### config.mk
export PLATFORM = ihp-sg13g2
export DESIGN_NAME = cfs_tx_ctrl_skid_flat
export DESIGN_NICKNAME = d
export VERILOG_FILES = /design/src/rtl/cfs_tx_ctrl_skid_if.sv /design/src/rtl/cfs_tx_ctrl_skid.sv /design/src/flat_wrapper.sv
export SDC_FILE = /design/constraint.sdc
export NUM_CORES = 1
export LEC_CHECK = 0
export BUFFER_PORTS_ARGS = -buffer_cell sg13g2_buf_2
export CELL_PAD_IN_SITES_DETAIL_PLACEMENT = 0
export CELL_PAD_IN_SITES_GLOBAL_PLACEMENT = 1
export CORE_AREA = 17 17 136 198
export DETAILED_ROUTE_END_ITERATION = 10
export DIE_AREA = 0 0 153 215
export PLACE_DENSITY = 0.79
export RECOVER_POWER = 50
export SKIP_CTS_REPAIR_TIMING = 1
export SLEW_MARGIN = 40
export SYNTH_ARGS = -nofsm -noshare
export SYNTH_HDL_FRONTEND = slang
export SYNTH_SLANG_ARGS = --single-unit
export TNS_END_PERCENT = 5
### constraint.sdc
create_clock -name clk_i -period 2.3 [get_ports clk_i]
set_input_delay 0.345 -clock clk_i [delete_from_list [all_inputs] [get_ports clk_i]]
set_output_delay 0.345 -clock clk_i [all_outputs]
set_load 0.02 [all_outputs]
### src/rtl/cfs_tx_ctrl_skid_if.sv
// Handshake bundle between the TX FIFO pop port and the MD TX interface.
// The slave modport is the controller's view; master is the surrounding environment.
interface cfs_tx_ctrl_skid_if #(
    parameter int ALGN_DATA_WIDTH = 32
);
    localparam int ALGN_OFFSET_WIDTH = (ALGN_DATA_WIDTH <= 8) ? 1 : $clog2(ALGN_DATA_WIDTH / 8);
    localparam int ALGN_SIZE_WIDTH   = $clog2(ALGN_DATA_WIDTH / 8) + 1;
    localparam int FIFO_DATA_WIDTH   = ALGN_DATA_WIDTH + ALGN_OFFSET_WIDTH + ALGN_SIZE_WIDTH;

    logic                         pop_valid;
    logic [FIFO_DATA_WIDTH-1:0]   pop_data;
    logic                         pop_ready;
    logic                         md_tx_valid;
    logic [ALGN_DATA_WIDTH-1:0]   md_tx_data;
    logic [ALGN_OFFSET_WIDTH-1:0] md_tx_offset;
    logic [ALGN_SIZE_WIDTH-1:0]   md_tx_size;
    logic                         md_tx_ready;

    modport slave (
        input  pop_valid,
        input  pop_data,
        input  md_tx_ready,
        output pop_ready,
        output md_tx_valid,
        output md_tx_data,
        output md_tx_offset,
        output md_tx_size
    );

    modport master (
        output pop_valid,
        output pop_data,
        output md_tx_ready,
        input  pop_ready,
        input  md_tx_valid,
        input  md_tx_data,
        input  md_tx_offset,
        input  md_tx_size
    );
endinterface

### src/rtl/cfs_tx_ctrl_skid.sv
// Registered TX controller: 2-entry skid buffer between FIFO pop and MD TX,
// zero-size entry dropping, back-pressure stall flag and transfer counter.
//
// state    | meaning
// ---------+------------------------------------------------
// ST_EMPTY | no entry held, md_tx_valid low
// ST_ONE   | main register holds the head entry
// ST_TWO   | main holds head, skid holds next; pop_ready low
module cfs_tx_ctrl_skid #(
    parameter int ALGN_DATA_WIDTH = 32,
    parameter int STALL_THRESHOLD = 16,
    parameter int CNT_WIDTH       = 16
) (
    input  logic                 clk_i,
    input  logic                 reset_i,
    input  logic                 clr_cnt_i,
    cfs_tx_ctrl_skid_if.slave    bus_if,
    output logic                 md_tx_stall_o,
    output logic                 drop_pulse_o,
    output logic [CNT_WIDTH-1:0] tx_cnt_o
);
    localparam int ALGN_OFFSET_WIDTH = (ALGN_DATA_WIDTH <= 8) ? 1 : $clog2(ALGN_DATA_WIDTH / 8);
    localparam int ALGN_SIZE_WIDTH   = $clog2(ALGN_DATA_WIDTH / 8) + 1;
    localparam int FIFO_DATA_WIDTH   = ALGN_DATA_WIDTH + ALGN_OFFSET_WIDTH + ALGN_SIZE_WIDTH;
    localparam int STALL_CNT_WIDTH   = $clog2(STALL_THRESHOLD + 1);
    localparam logic [STALL_CNT_WIDTH-1:0] STALL_MAX = STALL_CNT_WIDTH'(STALL_THRESHOLD);

    typedef enum logic [1:0] {
        ST_EMPTY = 2'd0,
        ST_ONE   = 2'd1,
        ST_TWO   = 2'd2
    } state_e;

    state_e                       state_q, state_d;
    logic [FIFO_DATA_WIDTH-1:0]   main_q, main_d;
    logic [FIFO_DATA_WIDTH-1:0]   skid_q, skid_d;
    logic                         pop_ready_q, pop_ready_d;
    logic                         drop_q, drop_d;
    logic [STALL_CNT_WIDTH-1:0]   stall_cnt_q, stall_cnt_d;
    logic                         stall_q, stall_d;
    logic [CNT_WIDTH-1:0]         tx_cnt_q, tx_cnt_d;

    logic                         out_valid;
    logic                         push;
    logic                         pop;
    logic                         push_zero;
    logic                         push_store;
    logic [ALGN_SIZE_WIDTH-1:0]   push_size;

    assign out_valid  = (state_q != ST_EMPTY);
    assign push_size  = bus_if.pop_data[FIFO_DATA_WIDTH-1 -: ALGN_SIZE_WIDTH];
    assign push       = bus_if.pop_valid & pop_ready_q;
    assign pop        = out_valid & bus_if.md_tx_ready;
    assign push_zero  = push & (push_size == '0);
    assign push_store = push & ~push_zero;

    always_ff @(posedge clk_i or posedge reset_i) begin
        if (reset_i) begin
            state_q     <= ST_EMPTY;
            main_q      <= '0;
            skid_q      <= '0;
            pop_ready_q <= 1'b0;
            drop_q      <= 1'b0;
            stall_cnt_q <= '0;
            stall_q     <= 1'b0;
            tx_cnt_q    <= '0;
        end else begin
            state_q     <= state_d;
            main_q      <= main_d;
            skid_q      <= skid_d;
            pop_ready_q <= pop_ready_d;
            drop_q      <= drop_d;
            stall_cnt_q <= stall_cnt_d;
            stall_q     <= stall_d;
            tx_cnt_q    <= tx_cnt_d;
        end
    end

    // Zero-size pushes never reach the storage, so only push_store moves the FSM.
    always_comb begin
        state_d = state_q;
        main_d  = main_q;
        skid_d  = skid_q;
        case (state_q)
            ST_EMPTY: begin
                if (push_store) begin
                    state_d = ST_ONE;
                    main_d  = bus_if.pop_data;
                end
            end
            ST_ONE: begin
                if (push_store && pop) begin
                    main_d = bus_if.pop_data;
                end else if (push_store) begin
                    state_d = ST_TWO;
                    skid_d  = bus_if.pop_data;
                end else if (pop) begin
                    state_d = ST_EMPTY;
                end
            end
            ST_TWO: begin
                if (pop) begin
                    state_d = ST_ONE;
                    main_d  = skid_q;
                end
            end
            default: begin
                state_d = ST_EMPTY;
            end
        endcase
    end

    // pop_ready looks at the next occupancy only, keeping md_tx_ready off the pop path.
    always_comb begin
        pop_ready_d = (state_d != ST_TWO);
        drop_d      = push_zero;
    end

    always_comb begin
        stall_cnt_d = stall_cnt_q;
        if (!out_valid || pop) begin
            stall_cnt_d = '0;
        end else if (stall_cnt_q != STALL_MAX) begin
            stall_cnt_d = stall_cnt_q + 1'b1;
        end
        stall_d = (stall_cnt_d == STALL_MAX);
    end

    always_comb begin
        tx_cnt_d = tx_cnt_q;
        if (clr_cnt_i) begin
            tx_cnt_d = '0;
        end else if (pop) begin
            tx_cnt_d = tx_cnt_q + 1'b1;
        end
    end

    assign bus_if.pop_ready    = pop_ready_q;
    assign bus_if.md_tx_valid  = out_valid;
    assign bus_if.md_tx_data   = main_q[ALGN_DATA_WIDTH-1:0];
    assign bus_if.md_tx_offset = main_q[ALGN_DATA_WIDTH +: ALGN_OFFSET_WIDTH];
    assign bus_if.md_tx_size   = main_q[ALGN_DATA_WIDTH + ALGN_OFFSET_WIDTH +: ALGN_SIZE_WIDTH];
    assign md_tx_stall_o       = stall_q;
    assign drop_pulse_o        = drop_q;
    assign tx_cnt_o            = tx_cnt_q;
endmodule

### src/flat_wrapper.sv
// flat-port wrapper written by rule: the top's interface ports become plain ports
module cfs_tx_ctrl_skid_flat 
#(
    parameter int ALGN_DATA_WIDTH = 32,
    parameter int STALL_THRESHOLD = 16,
    parameter int CNT_WIDTH       = 16
)
  (clk_i, reset_i, clr_cnt_i, md_tx_stall_o, drop_pulse_o, tx_cnt_o, bus_if_pop_valid, bus_if_pop_data, bus_if_md_tx_ready, bus_if_pop_ready, bus_if_md_tx_valid, bus_if_md_tx_data, bus_if_md_tx_offset, bus_if_md_tx_size);
  cfs_tx_ctrl_skid_if #(.ALGN_DATA_WIDTH(ALGN_DATA_WIDTH)) bus_if_i ();
  input  logic clk_i;
  input  logic reset_i;
  input  logic clr_cnt_i;
  output logic md_tx_stall_o;
  output logic drop_pulse_o;
  output logic [CNT_WIDTH-1:0] tx_cnt_o;
  input wire logic [$bits(bus_if_i.pop_valid)-1:0] bus_if_pop_valid;
  input wire logic [$bits(bus_if_i.pop_data)-1:0] bus_if_pop_data;
  input wire logic [$bits(bus_if_i.md_tx_ready)-1:0] bus_if_md_tx_ready;
  output wire logic [$bits(bus_if_i.pop_ready)-1:0] bus_if_pop_ready;
  output wire logic [$bits(bus_if_i.md_tx_valid)-1:0] bus_if_md_tx_valid;
  output wire logic [$bits(bus_if_i.md_tx_data)-1:0] bus_if_md_tx_data;
  output wire logic [$bits(bus_if_i.md_tx_offset)-1:0] bus_if_md_tx_offset;
  output wire logic [$bits(bus_if_i.md_tx_size)-1:0] bus_if_md_tx_size;
  assign bus_if_i.pop_valid = bus_if_pop_valid;
  assign bus_if_i.pop_data = bus_if_pop_data;
  assign bus_if_i.md_tx_ready = bus_if_md_tx_ready;
  assign bus_if_pop_ready = bus_if_i.pop_ready;
  assign bus_if_md_tx_valid = bus_if_i.md_tx_valid;
  assign bus_if_md_tx_data = bus_if_i.md_tx_data;
  assign bus_if_md_tx_offset = bus_if_i.md_tx_offset;
  assign bus_if_md_tx_size = bus_if_i.md_tx_size;
  cfs_tx_ctrl_skid #(.ALGN_DATA_WIDTH(ALGN_DATA_WIDTH), .STALL_THRESHOLD(STALL_THRESHOLD), .CNT_WIDTH(CNT_WIDTH)) u_core (.clk_i(clk_i), .reset_i(reset_i), .clr_cnt_i(clr_cnt_i), .bus_if(bus_if_i), .md_tx_stall_o(md_tx_stall_o), .drop_pulse_o(drop_pulse_o), .tx_cnt_o(tx_cnt_o));
endmodule
# Word-level counts from Yosys, hierarchy flattened
# Cells that the tools add are included.
# Widths: inputs -> output; s select.
# classes
muxes,14
n_eq_ne,8
add_sub_neg,2
n_reduce_logical,10
shift,0
div,0
magnitude_cmp,0
bitwise_logic,6
mul,0
# op_table
op,count
$mux 37,3
$pmux 37 s3,1
$mux 16,2
$add 16x1->16 const B,1
$mux 2,5
$mux 5,2
$ne 2x1->1 const B,3
$pmux 2 s3,1
$add 5x1->5 const B,1
$eq 5x5->1 const B,1
$ne 5x5->1 const B,1
$and 1x1->1,4
$reduce_and 4->1,1
$reduce_bool 2->1,2
$logic_not 3->1,1
$reduce_and 3->1,1
$reduce_bool 3->1,1
$eq 2x1->1 const B,1
$eq 2x2->1 const B,1
$logic_not 2->1,1
$ne 2x2->1 const B,1
$not 1->1,2
$logic_and 1x1->1,1
$logic_not 1->1,1
$logic_or 1x1->1,1
# totals
word_cells,48
mem_count,0
reg_bits,100
latch_bits,0
romBits,0
in_bits,42
mem_bits_rw,0
output_inout_bits,57

# Longest topological paths before layout
# Gate-level depths: netlist (run 1).
# logic_depth
depth_word,8
depth_mapped,6

# Least setup slack after synthesis (run 1)
# No wires, ideal clock.
# synth_path
path_kind,in2reg
startpoint,input bus_if_md_tx_ready
endpoint,register u_core.tx_cnt_q[11] (netlist: u_core.tx_cnt_o[11])
required_time_ns,2.178
setup_time_ns,0.122
stages,6
t_arrival_ns,1.070
slack_ns,1.109
path_buffers,2
path_cell_list,o21ai_1 or4_1 buf_4 buf_16 nor3_2 mux2_1
# synth_between
elab_chain_cells,2
# synth_rtl
element,line_no,source
"start, declared",flat_wrapper.sv:18,input wire logic [$bits(bus_if_i.md_tx_ready)-1:0] bus_if_md_tx_ready;
$and 1x1->1,cfs_tx_ctrl_skid.sv:53,assign pop = out_valid & bus_if.md_tx_ready;
$reduce_bool 2->1 (no line),n/a,
"end signal, assigned",cfs_tx_ctrl_skid.sv:75,tx_cnt_q <= tx_cnt_d;
"end, declared",cfs_tx_ctrl_skid.sv:41,"logic [CNT_WIDTH-1:0] tx_cnt_q, tx_cnt_d;"
# Every way passes these cells.
# A chain may end at the register's enable or synchronous reset.

# Final worst setup path (run 1)
# layout_path
startpoint,register u_core.state_q[1]
endpoint,register u_core.main_q[32]
# layout_between
elab_chain_cells,5
word_cells_on_any_way,12
classes_between,eq/ne: 5; mux: 1; bitwise: 1; reduce/logical: 5
# layout_rtl
element,line_no,source
"start, declared",cfs_tx_ctrl_skid.sv:34,"state_e state_q, state_d;"
"start signal, assigned",cfs_tx_ctrl_skid.sv:68,state_q <= state_d;
$reduce_bool 2->1,cfs_tx_ctrl_skid.sv:50,assign out_valid = (state_q != ST_EMPTY);
$and 1x1->1,cfs_tx_ctrl_skid.sv:53,
$logic_and 1x1->1,cfs_tx_ctrl_skid.sv:92,if (push_store && pop) begin
$ne 2x1->1 (no line),n/a,
$reduce_and 4->1 (no line),n/a,
"end signal, assigned",cfs_tx_ctrl_skid.sv:69,main_q <= main_d;
"end, declared",cfs_tx_ctrl_skid.sv:35,"logic [FIFO_DATA_WIDTH-1:0] main_q, main_d;"
# Several ways; a longest one is shown, not always the timed one.

==> reports/results.tsv, run 1 <==
stage	metric	value	unit
grt	overflow	0	
worst_hold_path	hold_end	u_core.drop_pulse_o	
placed_design	place_hpwl	12300	um
worst_hold_path	min_from	bus_if_pop_data[35]	
logic_synthesis	yosysWarnings	1	
run_status	violations	max-fanout violations	
floorplan	initial_core_util	39.3	%
detailed_routing	post_drt_wl_per_cell	27.2	um
logic_synthesis	ys_seq_elements	100	
logic_synthesis	ys.flop_type	dfrbpq_1	
detailed_routing	ant_nets	0	
layout	antennaDiodeCount	0	
worst_setup_path	crit_buf_inv	2	
worst_setup_path	cp_max_fo	8	
sta	setup_tns	0	ps
floorplan	io_pins	99	
sta	worst_pin_slew	509	ps
run	maxCapViolCount	0	
worst_setup_path	r2r_end	u_core.main_q[32]	
floorplan	num_rows	47	
worst_setup_path	end_kind	flop	
worst_setup_path	crit_chain	nand3b_1 > nor2_1 > a22oi_1 > buf_2 > buf_2 > a221oi_1	
grt	grt_pass1_vias	3675	
power	peakVddDrop	7.46	mV
power	p_per_area	613	nW/um2
worst_setup_path	critPathMaxStageDelay	280	ps
layout	drive_above_1_share	13.6	%
logic_synthesis	synth_cells	418	
layout	synthToLayoutAreaGrowth	18.9	%
clock_network	path_clk_slew	30	ps
logic_synthesis	netlist.area_leader.share	59.2	%
floorplan	die_w	153	um
sta	max_freq	673	MHz
grt	grt_max_degree	17	
grt	gr-usage-all-layers	6.67	%
worst_setup_path	cp_slowest_cell	a22oi_1	
sta	maxSlewViolCount	0	
logic_synthesis	synth.area.top_cells	dfrbpq_1 59%, mux2_1 9.9%, a221oi_1 6.5%	
clock_network	cts_buffers	17	
detailed_routing	first_iter_violations	200	
placed_design	portBuffers	98	
detailed_routing	wl	15400	um
sta	rsz0062_at_grt	no	
logic_synthesis	synthDistinctLibCells	30	
worst_setup_path	path_common_cell	buf_2	
floorplan	num_tap_cells	0	
sta	period_minus_slack	1480	ps
sta	hold_viol_final	0	
layout	nFillCells	1227	
worst_setup_path	path_depth	6	
logic_synthesis	ys_seq_area_share	59.2	%
grt	antenna_found_initial	0	
clock_network	cts_tree	done	
logic_synthesis	syn_nets	460	
clock_network	root_buffer	buf_8	
worst_setup_path	start_kind	flop	
worst_setup_path	r2r_setup_slack	820	ps
grt	grt_pass1_wl	24600	um
sta	finalCritPeriodShare	64.6	%
placed_design	routabilityCongestion	0.507	
logic_synthesis	syn_area_per_cell	19.8	um2
worst_setup_path	r2r-start	u_core.state_q[1]	
detailed_routing	drc	0	
worst_hold_path	hp-class	primary input to flop	
floorplan	die_area	32900	um2
detailed_routing	viasPerCell	5.87	
clock_network	clkLatencyLatePin	300	ps
worst_setup_path	ff2ff_path_depth	6	
sta	drv_fanout	1	
sta	slew_headroom	79.7	%
logic_synthesis	synth_area	8280	um2
run_status	status	finished, violations left	
worst_setup_path	required	2450	ps
layout	final_util	46.7	%
clock_network	cts_buffer_depth	2	
power	leakage	760	nW
layout	layout.nets	600	
floorplan	coreArea	21100	um2
floorplan	die_y	215	um
detailed_routing	vias	3334	
clock_network	htree_num_levels	4	
worst_hold_path	min_delay_path_depth	2	
sta	setup_viol	0	
detailed_routing	dr.pass1.iters	4	
clock_network	numClockSinks	100	
worst_setup_path	crit_family	compound AO/OA/AOI/OAI gates	
worst_setup_path	path_class	flop to flop	
worst_setup_path	worstPathArrival	1630	ps
sta	finClkSkew	8.86	ps
logic_synthesis	yosysTopAreaCell	dfrbpq_1	
==> flip-flops by register name, indices dropped and copies added, names as in the netlist <==
name,cells
u_core.skid_q,37
u_core.stall_cnt_q,5
u_core.drop_pulse_o,1
u_core.md_tx_stall_o,1
u_core.main_q,37
u_core.bus_if.pop_ready,1
u_core.state_q,2
u_core.tx_cnt_o,16
==> metrics by stage <==
stage | hold slack (ps) | power, mW | std cells | worst slack (ps) | instance area, um2
after floorplan | 272 | 4.16 | 418 | 25.4 | 8280
after global placement | 285 | 4.52 | 539 | 599 | 9120
after detailed placement | 293 | 4.57 | 539 | 561 | 9120
after CTS | 185 | 6.17 | 568 | 816 | 9930
after global routing | 186 | 6.29 | 568 | 714 | 9840
final | 197 | 6.04 | 568 | 815 | 9840
==> cell usage after synthesis (2+ instances only) <==
library cell  number
nand2_1           13
nor2_1            57
nand4_1            3
nor2b_1            7
inv_1             84
nand2b_1           2
buf_4              4
o21ai_1            6
nor3_1             7
nor4_1             3
a21oi_1            5
xor2_1             3
and2_1             2
dfrbpq_1         100
a221oi_1          37
buf_1              6
nand3_1            4
or3_1              2
buf_8             10
xnor2_1            6
nand3b_1           2
mux2_1            45
nor3_2             3
==> placed cells by master (no fill, tap or decap) <==
cell type    n
and2_1       2
nor2b_1      7
or2_2        1
mux2_1      45
inv_1       96
buf_1       87
nor4_1       3
nand4_1      3
nor3_1       7
a22oi_1      1
and4_1       1
buf_16      16
buf_2       55
nand2b_1     2
nor3_2       3
buf_8        1
xor2_1       3
a21o_1       1
a21oi_1      5
or3_1        2
nor2_1      57
nand3_1      4
or4_1        1
a221oi_1    37
nand3b_1     2
nor4_2       1
nand2_1     13
dfrbpq_1   100
o21ai_1      6
xnor2_1      6
==> how the worst max path moves through the flow <==
stage	end	slack, ps	from
after floorplan	u_core.bus_if.pop_ready	30	reset_i
after global placement	u_core.main_q[24]	600	bus_if_pop_data[36]
after detailed placement	u_core.main_q[32]	560	bus_if_pop_data[36]
after CTS	u_core.main_q[32]	820	u_core.state_q[1]
after global routing	u_core.main_q[32]	710	u_core.state_q[1]
final	u_core.main_q[32]	820	u_core.state_q[1]
==> layout make-up <==
type	count	area (um2)	share of cell area [%]
sequential	100	4900	49.8
clock buffer	17	749	7.61
multi-input combinational	213	2540	25.8
inverter	84	457	4.65
clock inverter	12	65.3	0.664
timing repair buffer	142	1130	11.5
==> metal layers <==
metal	GRT usage (%)	vias to the layer above	part of all wire [%]	routed length (um)
Metal4	0	0	1.6	252
Metal5	0	-	0	0
Metal3	9.85	59	42	6530
Metal2	17.9	1510	56	8650
Metal1	-	1765	-	-
==> kinds of logic (layout without fill, tap and decap cells) <==
kind of cell / Yosys count / after routing / share of synthesized area (%)
AND/OR/NAND/NOR: 109 / 109 / 11.3
buffers and inverters: 105 / 255 / 10.1
flip-flops: 100 / 100 / 59.2
AO/OA/AOI/OAI: 50 / 50 / 7.98
multiplexers: 45 / 45 / 9.86
XOR/XNOR: 9 / 9 / 1.58
==> power breakdown <==
part           total (mW)  switching (mW)  internal, mW
registers            3.42           0.213          3.21
clock network        1.57           0.518          1.06
logic                1.04           0.582         0.457
Power figures use the tool's default switching activity.
==> run 2, diff against run 1 <==
--- a/config.mk
+++ b/config.mk
@@ -5,13 +5,14 @@
 export SDC_FILE = /design/constraint.sdc
 export NUM_CORES = 1
 export LEC_CHECK = 0
+export ABC_AREA = 1
 export BUFFER_PORTS_ARGS = -buffer_cell sg13g2_buf_2
 export CELL_PAD_IN_SITES_DETAIL_PLACEMENT = 0
 export CELL_PAD_IN_SITES_GLOBAL_PLACEMENT = 1
-export CORE_AREA = 17 17 136 198
+export CORE_AREA = 17 17 136 197
 export DETAILED_ROUTE_END_ITERATION = 10
-export DIE_AREA = 0 0 153 215
-export PLACE_DENSITY = 0.79
+export DIE_AREA = 0 0 153 214
+export PLACE_DENSITY = 0.8
 export RECOVER_POWER = 50
 export SKIP_CTS_REPAIR_TIMING = 1
 export SLEW_MARGIN = 40
==> constraint.sdc (replaced) <==
create_clock -name clk_i -period 1.2 [get_ports clk_i]
set_input_delay 0.18 -clock clk_i [delete_from_list [all_inputs] [get_ports clk_i]]
set_output_delay 0.18 -clock clk_i [all_outputs]
set_load 0.02 [all_outputs]
==> reports/results.tsv, run 2 <==
stage	metric	value	unit	change
power	internal_power	9.39	mW	was 4.72 mW
sta	finClkSkew	15.5	ps	was 8.86 ps
run	maxCapViolCount	0		unchanged
logic_synthesis	yosysWarnings	1		unchanged
floorplan	die_y	214	um	was 215 um
sta	hold_viol_final	0		unchanged
sta	hold_ws	41.4	ps	was 197 ps
placed_design	place_hpwl	11900	um	was 12300 um
worst_setup_path	r2r_setup_slack	90	ps	was 820 ps
grt	antenna_found_initial	0		unchanged
worst_setup_path	worstSetupStartpoint	u_core.bus_if.pop_ready		was u_core.state_q[1]
layout	final_cells	659		was 568
sta	max_freq	898	MHz	was 673 MHz
clock_network	numClockSinks	100		unchanged
run_status	status	finished, violations left		unchanged
sta	slew_headroom	90.0	%	was 79.7%
detailed_routing	ant_nets	0		unchanged
placed_design	dpl_cell_area	9340	um2	was 9120 um2
floorplan	num_rows	47		unchanged
layout	synthToLayoutAreaGrowth	26.0	%	was 18.9%
logic_synthesis	ys_seq_area_share	61.1	%	was 59.2%
sta	finalCritPeriodShare	92.8	%	was 64.6%
clock_network	htree_num_levels	4		unchanged
clock_network	cts_tree	done		unchanged
grt	gr-usage-all-layers	6.58	%	was 6.67%
detailed_routing	vias	3741		was 3334
detailed_routing	route.metal3.wl	6730	um	was 6530 um
clock_network	cts_buffer_depth	2		unchanged
power	share_seq_of_total_power	53.9	%	was 56.7%
grt	grt_pass1_vias	3812		was 3675
floorplan	initial_core_util	38.1	%	was 39.3%
logic_synthesis	syn_area_per_cell	16.3	um2	was 19.8 um2
logic_synthesis	synthTopCellsByCount	100 x dfrbpq_1, 90 x nand2_1, 73 x o21ai_1		was 100 x dfrbpq_1, 84 x inv_1, 57 x nor2_1
power	pwr-share-clk	24.4	%	was 26.1%
logic_synthesis	ys.flop_type	dfrbpq_1		unchanged
power	peakVddDrop	14.3	mV	was 7.46 mV
logic_synthesis	syn_nets	534		was 460
detailed_routing	drc	0		unchanged
layout	final_common_cell	dfrbpq_1		unchanged
layout	nFillCells	1269		was 1227
worst_setup_path	worstPathArrival	1290	ps	was 1630 ps
worst_hold_path	hp-class	primary input to flop		unchanged
logic_synthesis	synth.area.top_cells	dfrbpq_1 61%, o21ai_1 8.3%, nand2_1 8.1%		was dfrbpq_1 59%, mux2_1 9.9%, a221oi_1 6.5%
sta	worst_pin_slew	252	ps	was 509 ps
power	p_per_area	1230	nW/um2	was 613 nW/um2
grt	grt_pass1_wl	24400	um	was 24600 um
logic_synthesis	ys_seq_elements	100		unchanged
worst_setup_path	endpoint	u_core.main_q[14]		was u_core.main_q[32]
floorplan	die_w	153	um	unchanged
logic_synthesis	synthDistinctLibCells	22		was 30
worst_setup_path	r2r_end	u_core.main_q[14]		was u_core.main_q[32]
worst_setup_path	cp_max_fo	8		unchanged
sta	maxSlewViolCount	0		unchanged
detailed_routing	post_drt_wl_per_cell	23.3	um	was 27.2 um
sta	setup_viol	0		unchanged
detailed_routing	metal4WireLength	137	um	was 252 um
worst_setup_path	end_kind	flop		unchanged
logic_synthesis	yosysTopAreaCell	dfrbpq_1		unchanged
sta	drv_fanout	1		unchanged
layout	final_cell_mix	99 x dfrbpq_1, 88 x nand2_1, 83 x buf_2		was 100 x dfrbpq_1, 96 x inv_1, 87 x buf_1
floorplan	die_area	32700	um2	was 32900 um2
logic_synthesis	yosysMostFrequentCell	dfrbpq_1		unchanged
clock_network	clkLatencyLatePin	300	ps	about the same
detailed_routing	dr.pass1.iters	4		unchanged
layout	antennaDiodeCount	0		unchanged
worst_setup_path	path_class	flop to flop		unchanged
floorplan	io_pins	99		unchanged
grt	overflow	0		unchanged
worst_setup_path	start_kind	flop		unchanged
clock_network	cts_buffers	17		unchanged
power	p_comb_share	21.7	%	was 17.2%
layout	drive_above_1_share	19.6	%	was 13.6%
worst_setup_path	r2r-start	u_core.bus_if.pop_ready		was u_core.state_q[1]
layout	fin_area	10100	um2	was 9840 um2
grt	grt_max_degree	17		unchanged
placed_design	portBuffers	98		unchanged
power	p_sw	3.04	mW	was 1.31 mW
layout	layout.nets	691		was 600
logic_synthesis	synth_cells	492		was 418
detailed_routing	metal2_length	8480	um	was 8650 um
worst_setup_path	required	1380	ps	was 2450 ps
placed_design	routabilityCongestion	0.516		was 0.507
detailed_routing	wl	15300	um	was 15400 um
worst_setup_path	ff2ff_path_depth	9		was 6
layout	final_util	48.0	%	was 46.7%
power	p_sw_share	24.5	%	was 21.7%
sta	period_minus_slack	1110	ps	was 1480 ps
detailed_routing	viasPerCell	5.68		was 5.87
logic_synthesis	synth_area	8020	um2	was 8280 um2
detailed_routing	first_iter_violations	123		was 200
power	p_total	12.4	mW	was 6.04 mW
clock_network	root_buffer	buf_8		unchanged
floorplan	coreArea	21100	um2	unchanged
layout	final-seq-area	4900	um2	about the same
floorplan	num_tap_cells	0		unchanged
logic_synthesis	netlist.area_leader.share	61.1	%	was 59.2%
clock_network	path_clk_slew	30	ps	about the same
placed_design	placed_cells	628		was 539
run_status	violations	max-fanout violations		unchanged
power	leakage	741	nW	was 760 nW
layout	multi_input_area	2610	um2	was 2540 um2
run 2: power groups by stage:
stage	combinational, mW	sequential [mW]	clock (mW)
4_1_cts	2.80	6.71	3.09
2_1_floorplan	1.27	6.98	0
5_1_grt	3.05	6.80	3.23
3_5_place_dp	2.78	6.74	0
3_3_place_gp	2.69	6.72	0
6_report	2.70	6.70	3.03
run 2: how the worst min path moves through the flow:
stage / startpoint / to / slack [ps] / cells after the start
after floorplan: clr_cnt_i / u_core.tx_cnt_o[5] / 240 / 1
after global placement: u_core.skid_q[0] / u_core.skid_q[0] / 280 / 2
after detailed placement: u_core.skid_q[0] / u_core.skid_q[0] / 280 / 2
after CTS: clr_cnt_i / u_core.tx_cnt_o[5] / 20 / 2
after global routing: clr_cnt_i / u_core.tx_cnt_o[6] / 20 / 2
final: clr_cnt_i / u_core.tx_cnt_o[6] / 40 / 2
run 2: cell families after synthesis:
family | Yosys count | share of synthesized area, %
compound gates | 119 | 13.6
simple gates | 191 | 18.8
flops | 100 | 61.1
buf+inv | 82 | 6.56
run 2: cell type report:
class | instances | area share (%)
Multi-Input combinational cell | 310 | 25.8
Timing Repair Buffer | 163 | 14.6
Sequential cell | 100 | 48.5
Clock buffer | 17 | 7.41
Clock inverter | 12 | 0.646
Inverter | 57 | 3.07
run 2: critical path: stages (launching register included):
cell and delay, ps:
dfrbpq_2 190, nand2_2 70, nor2_2 90, nand2b_1 90
a21oi_2 130, buf_8 120, buf_4 100, buf_4 110
nor2_1 40, a21oi_1 60
run 2: metal layers:
layer	global-route usage (%)	vias up	share of wire (%)
Metal5	0	-	0
Metal4	0	0	0.89
Metal3	10.2	41	44
Metal2	17.0	1714	55
Metal1	-	1986	-
run 2: through the flow:
step	setup slack (ps)	setup TNS [ps]
5_1_grt	-44.6	-259
4_1_cts	-53.1	-223
3_3_place_gp	-75.4	-1310
2_1_floorplan	122	0
3_5_place_dp	-144	-3030
6_report	86.7	0
==> run 3, diff against run 2 <==
--- a/config.mk
+++ b/config.mk
@@ -9,9 +9,9 @@
 export BUFFER_PORTS_ARGS = -buffer_cell sg13g2_buf_2
 export CELL_PAD_IN_SITES_DETAIL_PLACEMENT = 0
 export CELL_PAD_IN_SITES_GLOBAL_PLACEMENT = 1
-export CORE_AREA = 17 17 136 197
+export CORE_AREA = 17 17 204 133
 export DETAILED_ROUTE_END_ITERATION = 10
-export DIE_AREA = 0 0 153 214
+export DIE_AREA = 0 0 221 150
 export PLACE_DENSITY = 0.8
 export RECOVER_POWER = 50
 export SKIP_CTS_REPAIR_TIMING = 1
==> reports/results.tsv, run 3 (synthesis gave the netlist of run 2 again) <==
stage	metric	value	unit	change
detailed_routing	first_iter_violations	117		was 123
grt	grt_max_degree	17		unchanged
worst_hold_path	min_delay_path_depth	3		was 2
floorplan	coreArea	21200	um2	was 21100 um2
layout	antennaDiodeCount	0		unchanged
sta	drv_fanout	1		unchanged
run_status	status	finished, violations left		unchanged
floorplan	die_area	33200	um2	was 32700 um2
clock_network	numClockSinks	100		unchanged
power	leakage	747	nW	was 741 nW
detailed_routing	viasPerCell	5.55		was 5.68
clock_network	htree_num_levels	4		unchanged
sta	period_minus_slack	1100	ps	was 1110 ps
clock_network	path_clk_slew	30	ps	about the same
detailed_routing	ant_nets	0		unchanged
worst_setup_path	start_kind	flop		unchanged
sta	finClkSkew	3.96	ps	was 15.5 ps
detailed_routing	drc	0		unchanged
worst_setup_path	crit_chain	nand2_2 > nor2_1 > nand2b_1 > a21oi_2 > buf_8 > buf_4 > buf_1 > nor2_1 > a21oi_1		was nand2_2 > nor2_2 > nand2b_1 > a21oi_2 > buf_8 > buf_4 > buf_4 > nor2_1 > a21oi_1
sta	setup_viol	0		unchanged
sta	setup_tns	0	ps	unchanged
sta	hold_viol_final	0		unchanged
floorplan	die_w	221	um	was 153 um
run_status	violations	max-fanout violations		unchanged
grt	overflow	0		unchanged
worst_setup_path	critPathMaxStageDelay	190	ps	about the same
sta	maxSlewViolCount	0		unchanged
placed_design	routabilityCongestion	0.528		was 0.516
worst_hold_path	hold_end	u_core.drop_pulse_o		was u_core.tx_cnt_o[6]
clock_network	root_buffer	buf_8		unchanged
floorplan	num_tap_cells	0		unchanged
power	peakVddDrop	20.8	mV	was 14.3 mV
layout	final_cell_mix	100 x dfrbpq_1, 88 x nand2_1, 82 x buf_2		was 99 x dfrbpq_1, 88 x nand2_1, 83 x buf_2
placed_design	dp_slack	-92.1	ps	was -144 ps
layout	layout.nets	698		was 691
floorplan	num_rows	30		was 47
clock_network	cts_buffer_depth	2		unchanged
placed_design	portBuffers	98		unchanged
floorplan	io_pins	99		unchanged
worst_hold_path	min_from	bus_if_pop_valid		was clr_cnt_i
sta	slew_headroom	90.4	%	was 90.0%
power	p_per_area	1230	nW/um2	about the same
detailed_routing	post_drt_wl_per_cell	23.4	um	was 23.3 um
worst_setup_path	r2r_end	u_core.main_q[7]		was u_core.main_q[14]
sta	max_freq	912	MHz	was 898 MHz
worst_setup_path	cp_max_fo	8		unchanged
sta	timing.final.ws_setup	103	ps	was 86.7 ps
clock_network	clkLatencyLatePin	290	ps	was 300 ps
sta	finalCritPeriodShare	91.4	%	was 92.8%
worst_setup_path	crit_family	buffers and inverters		unchanged
worst_setup_path	required	1370	ps	was 1380 ps
worst_setup_path	worstSetupStartpoint	u_core.bus_if.pop_ready		unchanged
worst_setup_path	crit_buf_inv	3		unchanged
clock_network	cts_tree	done		unchanged
layout	drive_above_1_share	18.8	%	was 19.6%
worst_setup_path	worstPathArrival	1260	ps	was 1290 ps
worst_setup_path	r2r_setup_slack	100	ps	was 90 ps
worst_setup_path	path_class	flop to flop		unchanged
layout	synthToLayoutAreaGrowth	26.5	%	was 26.0%
detailed_routing	vias	3695		was 3741
clock_network	cts_buffers	17		unchanged
worst_setup_path	r2r-start	u_core.bus_if.pop_ready		unchanged
grt	grt_pass1_wl	24800	um	was 24400 um
worst_hold_path	hp-class	primary input to flop		unchanged
detailed_routing	dr.pass1.iters	4		unchanged
worst_setup_path	path_common_cell	nor2_1		was buf_4
detailed_routing	wl	15600	um	was 15300 um
worst_setup_path	cp_slowest_cell	dfrbpq_1		was dfrbpq_2
floorplan	initial_core_util	37.9	%	was 38.1%
sta	worst_pin_slew	242	ps	was 252 ps
grt	grt_pass1_vias	3953		was 3812
worst_setup_path	end_kind	flop		unchanged
layout	final_common_cell	dfrbpq_1		unchanged
placed_design	place_hpwl	12300	um	was 11900 um
floorplan	die_y	150	um	was 214 um
worst_setup_path	ff2ff_path_depth	9		unchanged
grt	gr-usage-all-layers	6.52	%	was 6.58%
run	maxCapViolCount	0		unchanged
grt	antenna_found_initial	0		unchanged
[run 3: how the worst max path moves through the flow]
stage,slack [ps],depth (start not counted),end
final,100,9,u_core.main_q[7]
after CTS,10,8,u_core.main_q[31]
after floorplan,120,8,u_core.tx_cnt_o[15]
after global routing,-7,9,u_core.main_q[7]
after global placement,-50,9,u_core.skid_q[7]
after detailed placement,-90,9,u_core.skid_q[5]
[run 3: final cells by class]
class / count / area [um2]
timing repair buffer: 170 / 1520
sequential: 100 / 4900
fill: 1275 / 11000
inverter: 57 / 310
clock buffer: 17 / 749
multi-input combinational: 310 / 2600
clock inverter: 12 / 65.3
[run 3: per-layer routing]
layer	share of wire, %	wire, um	vias to the layer above	track usage (%)
Metal5	0	0	-	0
Metal2	49	7680	1678	14.4
Metal1	-	-	1994	-
Metal4	0.62	97	0	0
Metal3	50	7790	23	11.9
[run 3: power by group]
part	internal [mW]	switching (mW)
Combinational	1.08	1.61
Sequential	6.27	0.457
Clock	2.02	1.00
Total	9.37	3.07
[run 3: per-stage QoR]
| step | util (%) | hold WS (ps) | instance area [um2] | power, mW | cells |
|---|---|---|---|---|---|
| 4_1_cts | 48.2 | 42.4 | 10200 | 12.6 | 664 |
| 3_3_place_gp | 44.3 | 279 | 9390 | 9.40 | 635 |
| 2_1_floorplan | - | 239 | 8030 | 8.26 | 492 |
| 6_report | 47.9 | 51.3 | 10100 | 12.4 | 666 |
| 3_5_place_dp | 44.3 | 284 | 9390 | 9.52 | 635 |
| 5_1_grt | 47.9 | 28.8 | 10100 | 13.1 | 666 |
[run 3: worst reg2reg max path, delay by kind of cell (launching register included)]
| kind | cells | stage delay (ps) |
|---|---|---|
| and+or+nand+nor | 4 | 290 |
| AOI/OAI and AO/OA | 2 | 190 |
| DFF | 1 | 190 |
| buffers and inverters | 3 | 300 |
